--- config.mk ---
export PLATFORM = asap7
export DESIGN_NAME = stream_fetch
export DESIGN_NICKNAME = d
export VERILOG_FILES = /design/src/rtl/stream_fetch.sv
export SDC_FILE = /design/constraint.sdc
export NUM_CORES = 1
export LEC_CHECK = 0
export BUFFER_PORTS_ARGS = -buffer_cell BUFx2_ASAP7_75t_R
export CORE_MARGIN = 0.75
export CORE_UTILIZATION = 45
export CORNER = WC
export CTS_CLUSTER_SIZE = 20
export DETAILED_ROUTE_END_ITERATION = 10
export HOLD_SLACK_MARGIN = 15.0
export PLACE_DENSITY = 0.64
export RECOVER_POWER = 100
export SETUP_SLACK_MARGIN = 40.0
export SLEW_MARGIN = 20
export SYNTH_ARGS = -nofsm -noshare
export SYNTH_HDL_FRONTEND = slang
export SYNTH_SLANG_ARGS = --single-unit
--- constraint.sdc ---
# times in ps, capacitances in fF
create_clock -name clk -period 875 [get_ports clk]
set_input_delay 175 -clock clk [delete_from_list [all_inputs] [get_ports clk]]
set_output_delay 175 -clock clk [all_outputs]
set_load 2 [all_outputs]
--- src/rtl/stream_fetch.sv ---
// stream_fetch: reads LEN words from a sync-read memory starting at a base
// address and streams them out in order through a 2-entry FIFO.
// Ports: clk, rstn (async, active-high), start_i, base_addr_i,
//   mem_en_o, mem_addr_o, mem_data_i (memory side),
//   m_valid_o, m_data_o, m_last_o, m_ready_i (stream side),
//   busy_o, done_o (start/done handshake).
module stream_fetch #(
  parameter int DATA_W = 8,
  parameter int ADDR_W = 4,
  parameter int LEN    = 16
) (
  input  logic              clk,
  input  logic              rstn,
  input  logic              start_i,
  input  logic [ADDR_W-1:0] base_addr_i,
  output logic              mem_en_o,
  output logic [ADDR_W-1:0] mem_addr_o,
  input  logic [DATA_W-1:0] mem_data_i,
  output logic              m_valid_o,
  output logic [DATA_W-1:0] m_data_o,
  output logic              m_last_o,
  input  logic              m_ready_i,
  output logic              busy_o,
  output logic              done_o
);

  localparam int CNT_W = $clog2(LEN + 1);
  localparam logic [CNT_W-1:0] LEN_C  = CNT_W'(LEN);
  localparam logic [CNT_W-1:0] LAST_C = CNT_W'(LEN - 1);

  typedef enum logic [1:0] {
    S_IDLE,
    S_RUN,
    S_DONE
  } state_t;

  state_t            r_state;
  logic [ADDR_W-1:0] r_base;
  logic [CNT_W-1:0]  r_issue_cnt;
  logic [CNT_W-1:0]  r_acc_cnt;
  logic              r_inflight;
  logic [DATA_W-1:0] r_fifo [2];
  logic              r_wptr;
  logic              r_rptr;
  logic [1:0]        r_occ;

  logic       w_run;
  logic       w_pop;
  logic       w_push;
  logic       w_issue;
  logic [2:0] w_credit;
  logic [2:0] w_limit;

  assign w_run  = (r_state == S_RUN);
  assign w_pop  = m_valid_o && m_ready_i;
  assign w_push = w_run && r_inflight;

  // Credit: buffered + returning words must stay below 2 after this
  // cycle's pop, so a new read always has a FIFO slot when it lands.
  assign w_credit = {1'b0, r_occ} + {2'b00, r_inflight};
  assign w_limit  = 3'd2 + {2'b00, w_pop};
  assign w_issue  = w_run && (r_issue_cnt < LEN_C) && (w_credit < w_limit);

  assign mem_en_o   = w_issue;
  assign mem_addr_o = w_run ? r_base + ADDR_W'(r_issue_cnt) : '0;

  assign m_valid_o = w_run && (r_occ != 2'd0);
  assign m_data_o  = r_fifo[r_rptr];
  assign m_last_o  = m_valid_o && (r_acc_cnt == LAST_C);

  assign busy_o = w_run;
  assign done_o = (r_state == S_DONE);

  always_ff @(posedge clk or posedge rstn) begin
    if (rstn) begin
      r_state     <= S_IDLE;
      r_base      <= '0;
      r_issue_cnt <= '0;
      r_acc_cnt   <= '0;
      r_inflight  <= 1'b0;
      r_fifo[0]   <= '0;
      r_fifo[1]   <= '0;
      r_wptr      <= 1'b0;
      r_rptr      <= 1'b0;
      r_occ       <= 2'd0;
    end else begin
      unique case (r_state)
        S_IDLE: begin
          if (start_i) begin
            r_state     <= S_RUN;
            r_base      <= base_addr_i;
            r_issue_cnt <= '0;
            r_acc_cnt   <= '0;
            r_inflight  <= 1'b0;
            r_wptr      <= 1'b0;
            r_rptr      <= 1'b0;
            r_occ       <= 2'd0;
          end
        end
        S_RUN: begin
          r_inflight <= w_issue;
          if (w_issue)
            r_issue_cnt <= r_issue_cnt + CNT_W'(1);
          if (w_push) begin
            r_fifo[r_wptr] <= mem_data_i;
            r_wptr         <= ~r_wptr;
          end
          if (w_pop) begin
            r_rptr    <= ~r_rptr;
            r_acc_cnt <= r_acc_cnt + CNT_W'(1);
          end
          r_occ <= r_occ + 2'(w_push) - 2'(w_pop);
          if (w_pop && m_last_o)
            r_state <= S_DONE;
        end
        S_DONE: begin
          if (!start_i)
            r_state <= S_IDLE;
        end
        default: r_state <= S_IDLE;
      endcase
    end
  end

  ap_no_overflow: assert property (
    @(posedge clk) disable iff (rstn)
    !(w_push && !w_pop && r_occ == 2'd2)
  );

endmodule

# After elaboration in Yosys (flattened, before gate mapping)
# Cells that the tools add are included.
# totals
reg_bits	37
inputBits	16
output_inout_bits	17
word_cells	77
# op_classes
n_addsub	7
magnitude_cmp	5
n_eq_ne	9
mux	24
bitwise	4
reduce_logical	18
# op_table
cell	n
2-to-1 mux 8 bit	4
one-hot mux 5 bit (2 select lines)	2
bitwise mux 16 bit	1
2-to-1 mux 5 bit	3
AND reduction 3 bit	4
adder 5 x 1 -> 5 bit (second input constant)	2
demux 8 bit (select 1 bit)	1
logical AND 1 bit	8
2-to-1 mux 2 bit	4
inequality test 2 x 1 -> 1 bit (second input constant)	4
one-hot mux 1 bit (2 select lines)	3
one-hot mux 2 bit (3 select lines)	1
AND reduction 2 bit	3
== test 5 x 4 -> 1 bit (second input constant)	1
< comparator 5 bit (second input constant)	1
adder 4 bit	1
>= comparator 2 bit (second input constant)	2
2-to-1 mux 4 bit	1
inequality test 2 bit (second input constant)	2
inverter 1 -> 2 bit	2
one-hot mux 2 bit (2 select lines)	1
nonzero test 2 bit	2
adder 2 x 1 -> 3 bit	1
adder 2 x 1 -> 3 bit (first input constant)	1
9 further kinds	12

# Depth between registers and ports, before layout
# Gate-level depths: netlist of the first run.
# logic_depth
depth_word	8
depth_mapped	7
depth_no_buf	6

# Worst setup path before layout of the first run
# No wires, ideal clock.
# synth_timing
kind	reg-to-output
from	reg r_issue_cnt[0]
to	out mem_addr_o[3]
arrival_ps	385.3
required_time_ps	700.0
path_slack_ps	314.7
stages_incl_launch_ff	7
n_path_buf	0
path_cell_list	DFFASRHQNx1 -> OR2x2 -> FAx1 -> FAx1 -> XOR2x2 -> XNOR2x2 -> AND2x2
# synth_via
elab_chain_cells	2
# synth_lines
element	line	source
from (decl)	39	logic [CNT_W-1:0] r_issue_cnt;
from (signal assigned)	103	r_issue_cnt <= r_issue_cnt + CNT_W'(1);
adder 4 bit	65	assign mem_addr_o = w_run ? r_base + ADDR_W'(r_issue_cnt) : '0;
2-to-1 mux 4 bit	65	
to (decl)	17	output logic [ADDR_W-1:0] mem_addr_o,
# Every way passes these cells.

# Final worst setup path of the first run
# Ends and elaborated chain as after synthesis.

==> results of run 1 <==
==> kinds of logic (layout without fill, tap and decap cells) <==
family | Yosys count | after routing
other | 1 | 37
DFF | 37 | 37
buffers and inverters | 42 | 69
and+or+nand+nor | 69 | 69
adders and majority gates | 2 | 2
xor gates and xnor gates | 4 | 4
AOI/OAI and AO/OA | 61 | 61
==> power by group <==
group / switching [mW] / internal, mW / total [mW]
registers: 0.0193 / 0.0673 / 0.0867
clock network: 0.0126 / 0.00806 / 0.0207
logic: 0.0583 / 0.0746 / 0.133
total: 0.0902 / 0.150 / 0.240
==> worst paths after layout <==
| check | startpoint | end | slack [ps] | depth (start not counted) |
|---|---|---|---|---|
| min in group asynchronous | rstn | r_fifo[7] | 223 | 2 |
| worst max register to register | r_state[0] | r_fifo[0] | 357 | 5 |
| worst min register to register | r_wptr | r_wptr | 87 | 1 |
| worst max-delay path | r_issue_cnt[0] | mem_addr_o[3] | 182 | 7 |
| worst min-delay path | r_wptr | r_wptr | 87 | 1 |
| max in group asynchronous | rstn | r_base[3] | 562 | 2 |
==> state kept, by name (all words and copies together) (netlist names) <==
name / cells
r_wptr: 1
r_rptr: 1
r_base: 4
r_state: 2
r_inflight: 1
r_issue_cnt: 5
r_occ: 2
r_fifo: 16
r_acc_cnt: 5
==> cell type report <==
class,instances,area (µm²)
multi-input combinational,136,13.9
clock inverter,1,0.0875
clock buffer,6,0.539
tie,37,1.62
sequential,37,14.0
timing repair buffer,36,2.62
tap,60,1.75
inverter,26,1.14
fill,410,31.2
==> routing by layer <==
layer / GRT usage (%) / wire (µm) / vias to the layer above
M7: 0 / 0 / -
M1: - / - / 796
M2: 17.1 / 222 / 1133
M3: 12.1 / 231 / 89
M5: 2.06 / 15 / 0
M4: 2.56 / 38 / 27
M6: 0 / 0 / 0
==> metrics by stage <==
step                      util [%]  hold slack (ps)  setup slack (ps)  std cells
after global placement        52.3             86.8               279        328
after floorplan                  -             84.2               315        252
final                         53.4             86.9               182        339
after global routing          53.4             92.3               155        339
after detailed placement      52.3             88.8               273        328
after CTS                     53.2             87.4               178        335
==> cells in the mapped netlist, types with 4 or more instances <==
| cell type | count | share of area, % |
|---|---|---|
| NAND2x1 | 30 | 8.5 |
| OR3x1 | 6 | 1.7 |
| AO21x1 | 11 | 3.1 |
| AND3x1 | 11 | 3.1 |
| DFFASRHQNx1 | 37 | 46 |
| BUFx2 | 8 | 1.9 |
| OA21x2 | 33 | 11 |
| AND2x2 | 4 | 1.1 |
| NOR2x1 | 6 | 1.7 |
| INVx1 | 25 | 3.6 |
| BUFx3 | 5 | 1.4 |
==> impl_results.md, run 1 <==
- Outcome: finished, violations left
- Failing checks: slew limit
- Final non-filler cell area: 35.7 µm²
- Avg Vias per Cell: 6.03
- Number of hold-repair buffers added at the cts stage: 0
- Vertical extent of the die: 9.77 µm
- All-layer global routing usage: 6.84%
- Total Wirelength: 507 µm
- Post-CTS setup-driven buffer insertion count: 0
- Post-detailed-route DRC marker count: 0
- Setup violators final: 0
- Cell breakdown of the critical path: OR2x2 > FAx1 > FAx1 > XOR2x2 > XNOR2x2 > AND2x2 > BUFx2
- #FFs+latches synth: 37
- Die Outline Area: 95.4 µm²
- Half-perimeter wire length of the detailed placement result: 363 µm
- Worst hold-check path type: flop to flop
- Buffers & Inverters on Critical Path: 1
- Power density of the placed cells: 6730 nW/µm²
- Area of placed instances: 35.0 µm²
- Post-synthesis cell count: 216
- Lkg Pwr: 310 nW
- Sequential cell area fraction in the yosys report: 45.6%
- Post-Route Setup TNS: 0 ps
- Crit end category: primary output
- RSZ-0062 raised after global routing: false
- Max-slew violation count: 38
- Number of nets with antenna violations after detailed routing: 0
- Clk slew on worst S/H paths: 52 ps
- Cell with the largest stage delay on the worst path: DFFASRHQNx1
- Fraction of the cycle the final worst path needs: 79.2%
- IR Drop Worst-Case VDD: 0.00126 V
- Fraction of the mapped netlist area in compound gates: 21.7%
- Post-synth top flop: DFFASRHQNx1
- Rows: 30
- Worst stage delay on the critical path: 126 ps
- CTS H-tree depth: 2
- CP required: 700 ps
- Via count of the first global-routing pass: 1923
- Leading cell type in the layout, fill and taps excluded: BUFx2
- Clk_skew: 6.88 ps
- Buffer levels on the longest clock path: 2
- Fraction of the mapped netlist area in adder cells: 1.33%
- Ys Warns: 1
- Design Power: 0.240 mW
- Later-pin clock latency in the skew report: 77 ps
- Post-synthesis to final-layout area growth: 16.1%
- Largest net degree at the start of global routing: 38
- Number of nets in the finished design: 297
- Starting density of the core: 46.0%
- Kind of launch point of the worst setup path: flop
- Router iterations before antenna repair: 3
- Ports: 33
- Final Hold Vio Count: 0
- Post-detailed-route wirelength per cell: 1.50 µm
- Highest net fanout along the worst path: 6
- First-pass GRT wire length: 859 µm
- Most frequent cell on the critical path: FAx1
- Count of different cell masters after synthesis: 35
- Core area: 66.9 µm²
- XOR/XNOR Fraction of Synth Area: 2.09%
- Fraction of registers with async set/reset: 100%
- Chip width: 9.77 µm
- Synthesized area divided by synthesized cell count: 0.142 µm²
- Leading cell types in the layout, fill and taps excluded: BUFx2, DFFASRHQNx1, TIEHIx1
- Netlist Area Pre-Place: 30.8 µm²
- Vias post-DR: 2045
- CTS-repair resized insts: 0
- Least-Margin Pin Slew: 483 ps
- Dominant combinational cell family by area after synthesis: compound AO/OA/AOI/OAI gates
- Count of maximum capacitance violations: 0
- Kind of cell adding the most delay to the critical path: flip-flops
- Share of cells above drive strength 1: 33.3%
- Arr. time, crit path: 518 ps
- Remaining global-route overflow: 0
- Highest clock rate: 1440 MHz
- Routability-driven placement congestion ratio: 0.576
- Post-synthesis share of cell area spent on and, or, nand and nor gates: 20.6%
- Diodes inserted: 0
- Sink count of the clock tree: 37
- TritonCTS clock tree: built
- Setup Crit Path Kind: flop to primary output
- Worst rel slew slack: -51.0%
- CTS Buf Count: 5
- DRC marker count from the first detailed-route iteration: 12
- Root Buffer: BUFx2
- Number of buffers inserted by port buffering: 32
- Final worst path period need: 693 ps
Power figures use the tool's default switching activity.
==> run 2, diff against run 1 <==
--- a/config.mk
+++ b/config.mk
@@ -12,7 +12,7 @@
 export CTS_CLUSTER_SIZE = 20
 export DETAILED_ROUTE_END_ITERATION = 10
 export HOLD_SLACK_MARGIN = 15.0
-export PLACE_DENSITY = 0.64
+export PLACE_DENSITY = 0.66
 export RECOVER_POWER = 100
 export SETUP_SLACK_MARGIN = 40.0
 export SLEW_MARGIN = 20
==> constraint.sdc (replaced) <==
# times in ps, capacitances in fF
create_clock -name clk -period 595 [get_ports clk]
set_input_delay 119 -clock clk [delete_from_list [all_inputs] [get_ports clk]]
set_output_delay 119 -clock clk [all_outputs]
set_load 2 [all_outputs]
==> run 2 against run 1 <==
Compared with the run above: the run ends with setup timing unresolved; sequential cell count did not move; global-route usage is 0.083 points higher; setup slack worse by 190 ps; clock power rose by 43%; via count up 2.2%; routed wire length up 0.20%; register-to-register slack got worse by 190 ps; sequential power is 44% higher; critical path depth is the same.
==> impl_results.md, run 2 (synthesis results as in run 1) <==
- Final worst path period need: 603 ps
- Vertical extent of the die: 9.77 µm
- Amount of wire on M3 after detailed routing: 244 µm
- Final Worst Setup Slack: -7.68 ps
- RSZ-0062 raised after global routing: true
- Core area: 66.9 µm²
- Flip-flop count of the largest register, all copies and words added: 16
- Remaining global-route overflow: 0
- Max-slew violation count: 0
- Post-synthesis to final-layout area growth: 21.8%
- Worst rel slew slack: 32.5%
- Leading cell types in the layout, fill and taps excluded: BUFx2, DFFASRHQNx1, TIEHIx1
- Worst stage delay on the critical path: 102 ps
- Number of nets with antenna violations after detailed routing: 0
- Rows: 30
- Setup Crit Path Kind: flop to primary output
- Buffer levels on the longest clock path: 2
- Filler cells: 396
- Failing checks: setup timing
- Half-perimeter wire length of the detailed placement result: 360 µm
- Routability-driven placement congestion ratio: 0.533
- Final worst hold slack: 58.7 ps
- Cell breakdown of the critical path: OR2x2 > FAx1 > FAx1 > XOR2x2 > XNOR2x2 > AND2x4 > BUFx6f
- Leading cell type in the layout, fill and taps excluded: BUFx2
- Fraction of the cycle the final worst path needs: 101%
- Lkg Pwr: 347 nW
- Share of cells above drive strength 1: 37.3%
- Highest net fanout along the worst path: 2
- Clk_skew: 11.2 ps
- CTS H-tree depth: 2
- Avg Vias per Cell: 5.89
- Design Power: 0.374 mW
- Setup violators final: 1
- First-pass GRT wire length: 869 µm
- DRC marker count from the first detailed-route iteration: 38
- Arr. time, crit path: 484 ps
- Via count of the first global-routing pass: 2003
- Root Buffer: BUFx2
- Ports: 33
- Post-detailed-route DRC marker count: 0
- Starting density of the core: 46.0%
- Post-detailed-route wirelength per cell: 1.43 µm
- Clk slew on worst S/H paths: 64 ps
- Number of nets in the finished design: 312
- Crit end category: primary output
- CP required: 476 ps
- Highest clock rate: 1660 MHz
- Later-pin clock latency in the skew report: 82 ps
- All-layer global routing usage: 6.93%
- Post-Route Setup TNS: -7.68 ps
- Sink count of the clock tree: 37
- Outcome: finished, violations left
- CTS Buf Count: 5
- Number of buffers inserted by port buffering: 32
- Kind of launch point of the worst setup path: flop
- Router iterations before antenna repair: 2
- Cell with the largest stage delay on the worst path: DFFASRHQNx1
- Count of maximum capacitance violations: 0
- Number of hold-repair buffers added at the cts stage: 0
- Die Outline Area: 95.4 µm²
- Largest net degree at the start of global routing: 38
- WL M2: 198 µm
- IR Drop Worst-Case VDD: 0.00240 V
- Chip width: 9.77 µm
- Vias post-DR: 2091
- Worst hold-check path type: primary input to flop
- Diodes inserted: 0
- Setup slack of the worst register-to-register path: 167 ps
- Power density of the placed cells: 9980 nW/µm²
- Most frequent cell on the critical path: FAx1
- TritonCTS clock tree: built
- Final Hold Vio Count: 0
- Largest registers: r_fifo (16), r_acc_cnt (5), r_issue_cnt (5)
- Least-Margin Pin Slew: 216 ps
- Routed M4 length: 45 µm
- Total Wirelength: 508 µm
- Largest register by flop count: r_fifo
-- run 2: changes by cell type in the layout (fill, tap and decap cells not counted), sizes merged --
cell / before / now
BUF: 42 / 56
INV: 27 / 29
-- run 2: critical path, delay by kind of cell, from the launching register on --
family                   cells  cell delay [ps]
AND/OR/NAND/NOR              2               75
XOR/XNOR                     2              113
adder cells (fa/ha/maj)      2               88
buffers and inverters        1               25
flip-flops                   1              102
-- run 2: power breakdown --
part | switching [mW] | total [mW] | internal (mW)
clock | 0.0207 | 0.0297 | 0.00899
combinational | 0.0925 | 0.219 | 0.126
sequential | 0.0260 | 0.125 | 0.0988
total | 0.139 | 0.374 | 0.234
-- run 2: routing by layer --
metal | track usage (%) | vias to the layer above | share of wire (%)
M7 | 0 | - | 0
M6 | 0 | 0 | 0
M5 | 2.67 | 0 | 3.9
M4 | 2.39 | 28 | 8.9
M3 | 13.0 | 107 | 48
M2 | 16.0 | 1129 | 39
M1 | - | 827 | -
-- run 2: layout make-up --
cell class | count | area, µm² | area share [%]
multi-input cells | 136 | 14.1 | 37.6
flip-flops and latches | 37 | 14.0 | 37.4
clock inverters | 3 | 0.262 | 0.701
inverters | 26 | 1.17 | 3.11
repair buffers | 51 | 4.17 | 11.1
well taps | 60 | 1.75 | 4.67
tie cells | 37 | 1.62 | 4.32
clock buffers | 5 | 0.365 | 0.973
-- run 2: repair_timing --
item,CTS,global route
setup buffers,10,2
pin swaps,4,6
setup endpoints to repair,3,4
gates resized for setup,2,4
-- run 2: path summary, 6_finish.rpt --
path / startpoint / endpoint / cells after the start
worst max-delay path: r_base[0] / mem_addr_o[3] / 7
worst min-delay path: mem_data_i[4] / r_fifo[4] / 2
worst max register to register: r_state[0] / r_fifo[15] / 7
worst min register to register: r_wptr / r_wptr / 1
max in group asynchronous: rstn / r_issue_cnt[2] / 4
min in group asynchronous: rstn / r_acc_cnt[3] / 2
-- run 2: per-stage QoR --
stage / util [%] / std cells / instance area (µm²) / worst slack, ps
final: 56.0 / 355 / 37.5 / -7.68
after global routing: 56.0 / 355 / 37.5 / -27.7
after CTS: 54.6 / 347 / 36.6 / -15.6
after detailed placement: 52.4 / 329 / 35.1 / 62.3
after global placement: 52.4 / 329 / 35.1 / 69.3
after floorplan: - / 252 / 32.3 / 90.7
==> run 3, diff against run 2 <==
--- a/config.mk
+++ b/config.mk
@@ -14,6 +14,7 @@
 export HOLD_SLACK_MARGIN = 15.0
 export PLACE_DENSITY = 0.66
 export RECOVER_POWER = 100
+export REMOVE_ABC_BUFFERS = 1
 export SETUP_SLACK_MARGIN = 40.0
 export SLEW_MARGIN = 20
 export SYNTH_ARGS = -nofsm -noshare
==> run 3 against run 2 <==
Compared with the run above: the flow still finishes with violations (setup timing); highest routed layer unchanged; count of clock-buffer cells in the layout up 1; via count up 3.6%; power down 2.3%; first-iteration DRC count down 2.6%; cell count down 1.4%; die area unchanged; register-to-register slack worse by 6 ps; non-clock buffer count down 5; setup slack better by 1.6 ps; clock power up 11%; sequential power about the same.
==> impl_results.md, run 3 (synthesis results as in run 1) <==
- Arr. time, crit path: 482 ps
- Post-synthesis to final-layout area growth: 19.5%
- CP required: 476 ps
- Via count of the first global-routing pass: 1905
- Failing checks: setup timing
- Core area: 66.9 µm²
- Flip-flop count of the largest register, all copies and words added: 16
- Number of hold-repair buffers added at the cts stage: 0
- Routed M4 length: 39 µm
- Buffers & Inverters on Critical Path: 1
- Cell breakdown of the critical path: OR2x2 > FAx1 > FAx1 > XOR2x2 > XNOR2x2 > AND2x2 > BUFx6f
- Final worst hold slack: 56.9 ps
- Number of buffers inserted by port buffering: 32
- First-pass GRT wire length: 856 µm
- CTS Buf Count: 5
- Avg Vias per Cell: 6.19
- Buffer levels on the longest clock path: 2
- Leading cell type in the layout, fill and taps excluded: BUFx2
- Clk_skew: 9.81 ps
- Vias post-DR: 2166
- Area taken by flip-flops and latches: 14.0 µm²
- Crit end category: primary output
- Leading cell types in the layout, fill and taps excluded: BUFx2, DFFASRHQNx1, TIEHIx1
- Kind of launch point of the worst setup path: flop
- Remaining global-route overflow: 0
- Post-detailed-route DRC marker count: 0
- IR Drop Worst-Case VDD: 0.00189 V
- Ports: 33
- Largest register by flop count: r_fifo
- Cell with the largest stage delay on the worst path: DFFASRHQNx1
- Crit. Startpoint: r_base[0]
- Least-Margin Pin Slew: 236 ps
- RSZ-0062 raised after global routing: true
- Highest net fanout along the worst path: 2
- Worst hold-check path type: primary input to async pin
- Chip width: 9.77 µm
- Kind of cell adding the most delay to the critical path: XOR/XNOR gates
- Rows: 30
- Largest net degree at the start of global routing: 38
- Filler cells: 404
- Sink count of the clock tree: 37
- Routability-driven placement congestion ratio: 0.512
- Root Buffer: BUFx2
- Total Wirelength: 504 µm
- Outcome: finished, violations left
- Critical path depth: 7
- Max-slew violation count: 0
- Setup Crit Path Kind: flop to primary output
- Clk slew on worst S/H paths: 57 ps
- Design Power: 0.365 mW
- Highest clock rate: 1660 MHz
- Final worst path period need: 601 ps
- Setup violators final: 1
- WL M2: 209 µm
- Diodes inserted: 0
- Count of maximum capacitance violations: 0
- Logic depth of the worst register-to-register path: 5
- Die Outline Area: 95.4 µm²
- CTS H-tree depth: 2
- Amount of wire on M3 after detailed routing: 240 µm
- Total area of multi-input combinational cells: 14.0 µm²
- Later-pin clock latency in the skew report: 79 ps
- Fraction of the cycle the final worst path needs: 101%
- DRC marker count from the first detailed-route iteration: 37
- Final Worst Setup Slack: -6.09 ps
- Share of cells above drive strength 1: 36.6%
- Worst rel slew slack: 26.3%
- Router iterations before antenna repair: 2
- Largest registers: r_fifo (16), r_acc_cnt (5), r_issue_cnt (5)
- Half-perimeter wire length of the detailed placement result: 352 µm
- All-layer global routing usage: 6.69%
- Launching point of the worst reg2reg path: r_state[0]
- Power density of the placed cells: 9930 nW/µm²
- Number of nets in the finished design: 307
- Number of nets with antenna violations after detailed routing: 0
- Worst stage delay on the critical path: 102 ps
- Final Hold Vio Count: 0
- Vertical extent of the die: 9.77 µm
- Most frequent cell on the critical path: FAx1
- Post-detailed-route wirelength per cell: 1.44 µm
- Lkg Pwr: 332 nW
- TritonCTS clock tree: built
- Starting density of the core: 46.0%
-- run 3: cell types whose count changed in the layout (fill, tap and decap cells not counted), moves of 2 or more --
cell	delta
BUFx6f	-3
AND2x2	+2
AND2x4	-2
BUFx2	+2
BUFx3	-3
-- run 3: repair_timing --
action	4_1_cts	5_1_grt
hold endpoints to repair	0	0
pin swaps	4	2
cloned	0	0
resized for setup	2	0
endpoints found under the setup margin	3	2
setup buffers	9	0
-- run 3: layout make-up --
type	count	area share, %
clock buffer	6	1.55
clock inverter	2	0.397
inverter	26	3.17
multi-input combinational	136	38.1
sequential	37	38.1
tap	60	4.76
tie	37	4.40
timing repair buffer	46	9.52
-- run 3: routing by layer --
layer	GRT usage [%]	part of all wire (%)
M4	2.05	7.7
M5	1.75	2.8
M3	13.0	48
M7	0	0
M6	0	0
M2	16.0	41
-- run 3: worst register-to-register path, stage by stage (launching register included) --
cell and delay (ps):
DFFASRHQNx1 116, INVx3 42, NAND2x2 36, OR3x1 127, NAND2x1 44, OA21x2 39
-- run 3: report_power, final --
group	internal [mW]	switching [mW]
combinational	0.117	0.0913
clock	0.0134	0.0196
sequential	0.0988	0.0246
-- run 3: per-stage QoR --
step / setup TNS, ps / setup WS (ps) / area, µm² / util, % / instances
floorplan: 0 / 90.7 / 30.9 / - / 236
global placement: 0 / 69.1 / 35.1 / 52.4 / 329
detailed placement: 0 / 63.7 / 35.1 / 52.4 / 329
CTS: -10.8 / -10.8 / 36.6 / 54.7 / 346
global route: -20.3 / -20.3 / 36.8 / 54.9 / 350
finish: -6.09 / -6.09 / 36.8 / 54.9 / 350
-- run 3: path summary, 6_finish.rpt --
path / to / slack [ps]
min: r_fifo[7] / 57
min in group clk: r_base[0] / 63
min reg2reg: r_wptr / 89
max: mem_addr_o[3] / -6
max in group asynchronous: r_fifo[14] / 405
max reg2reg: r_fifo[9] / 161
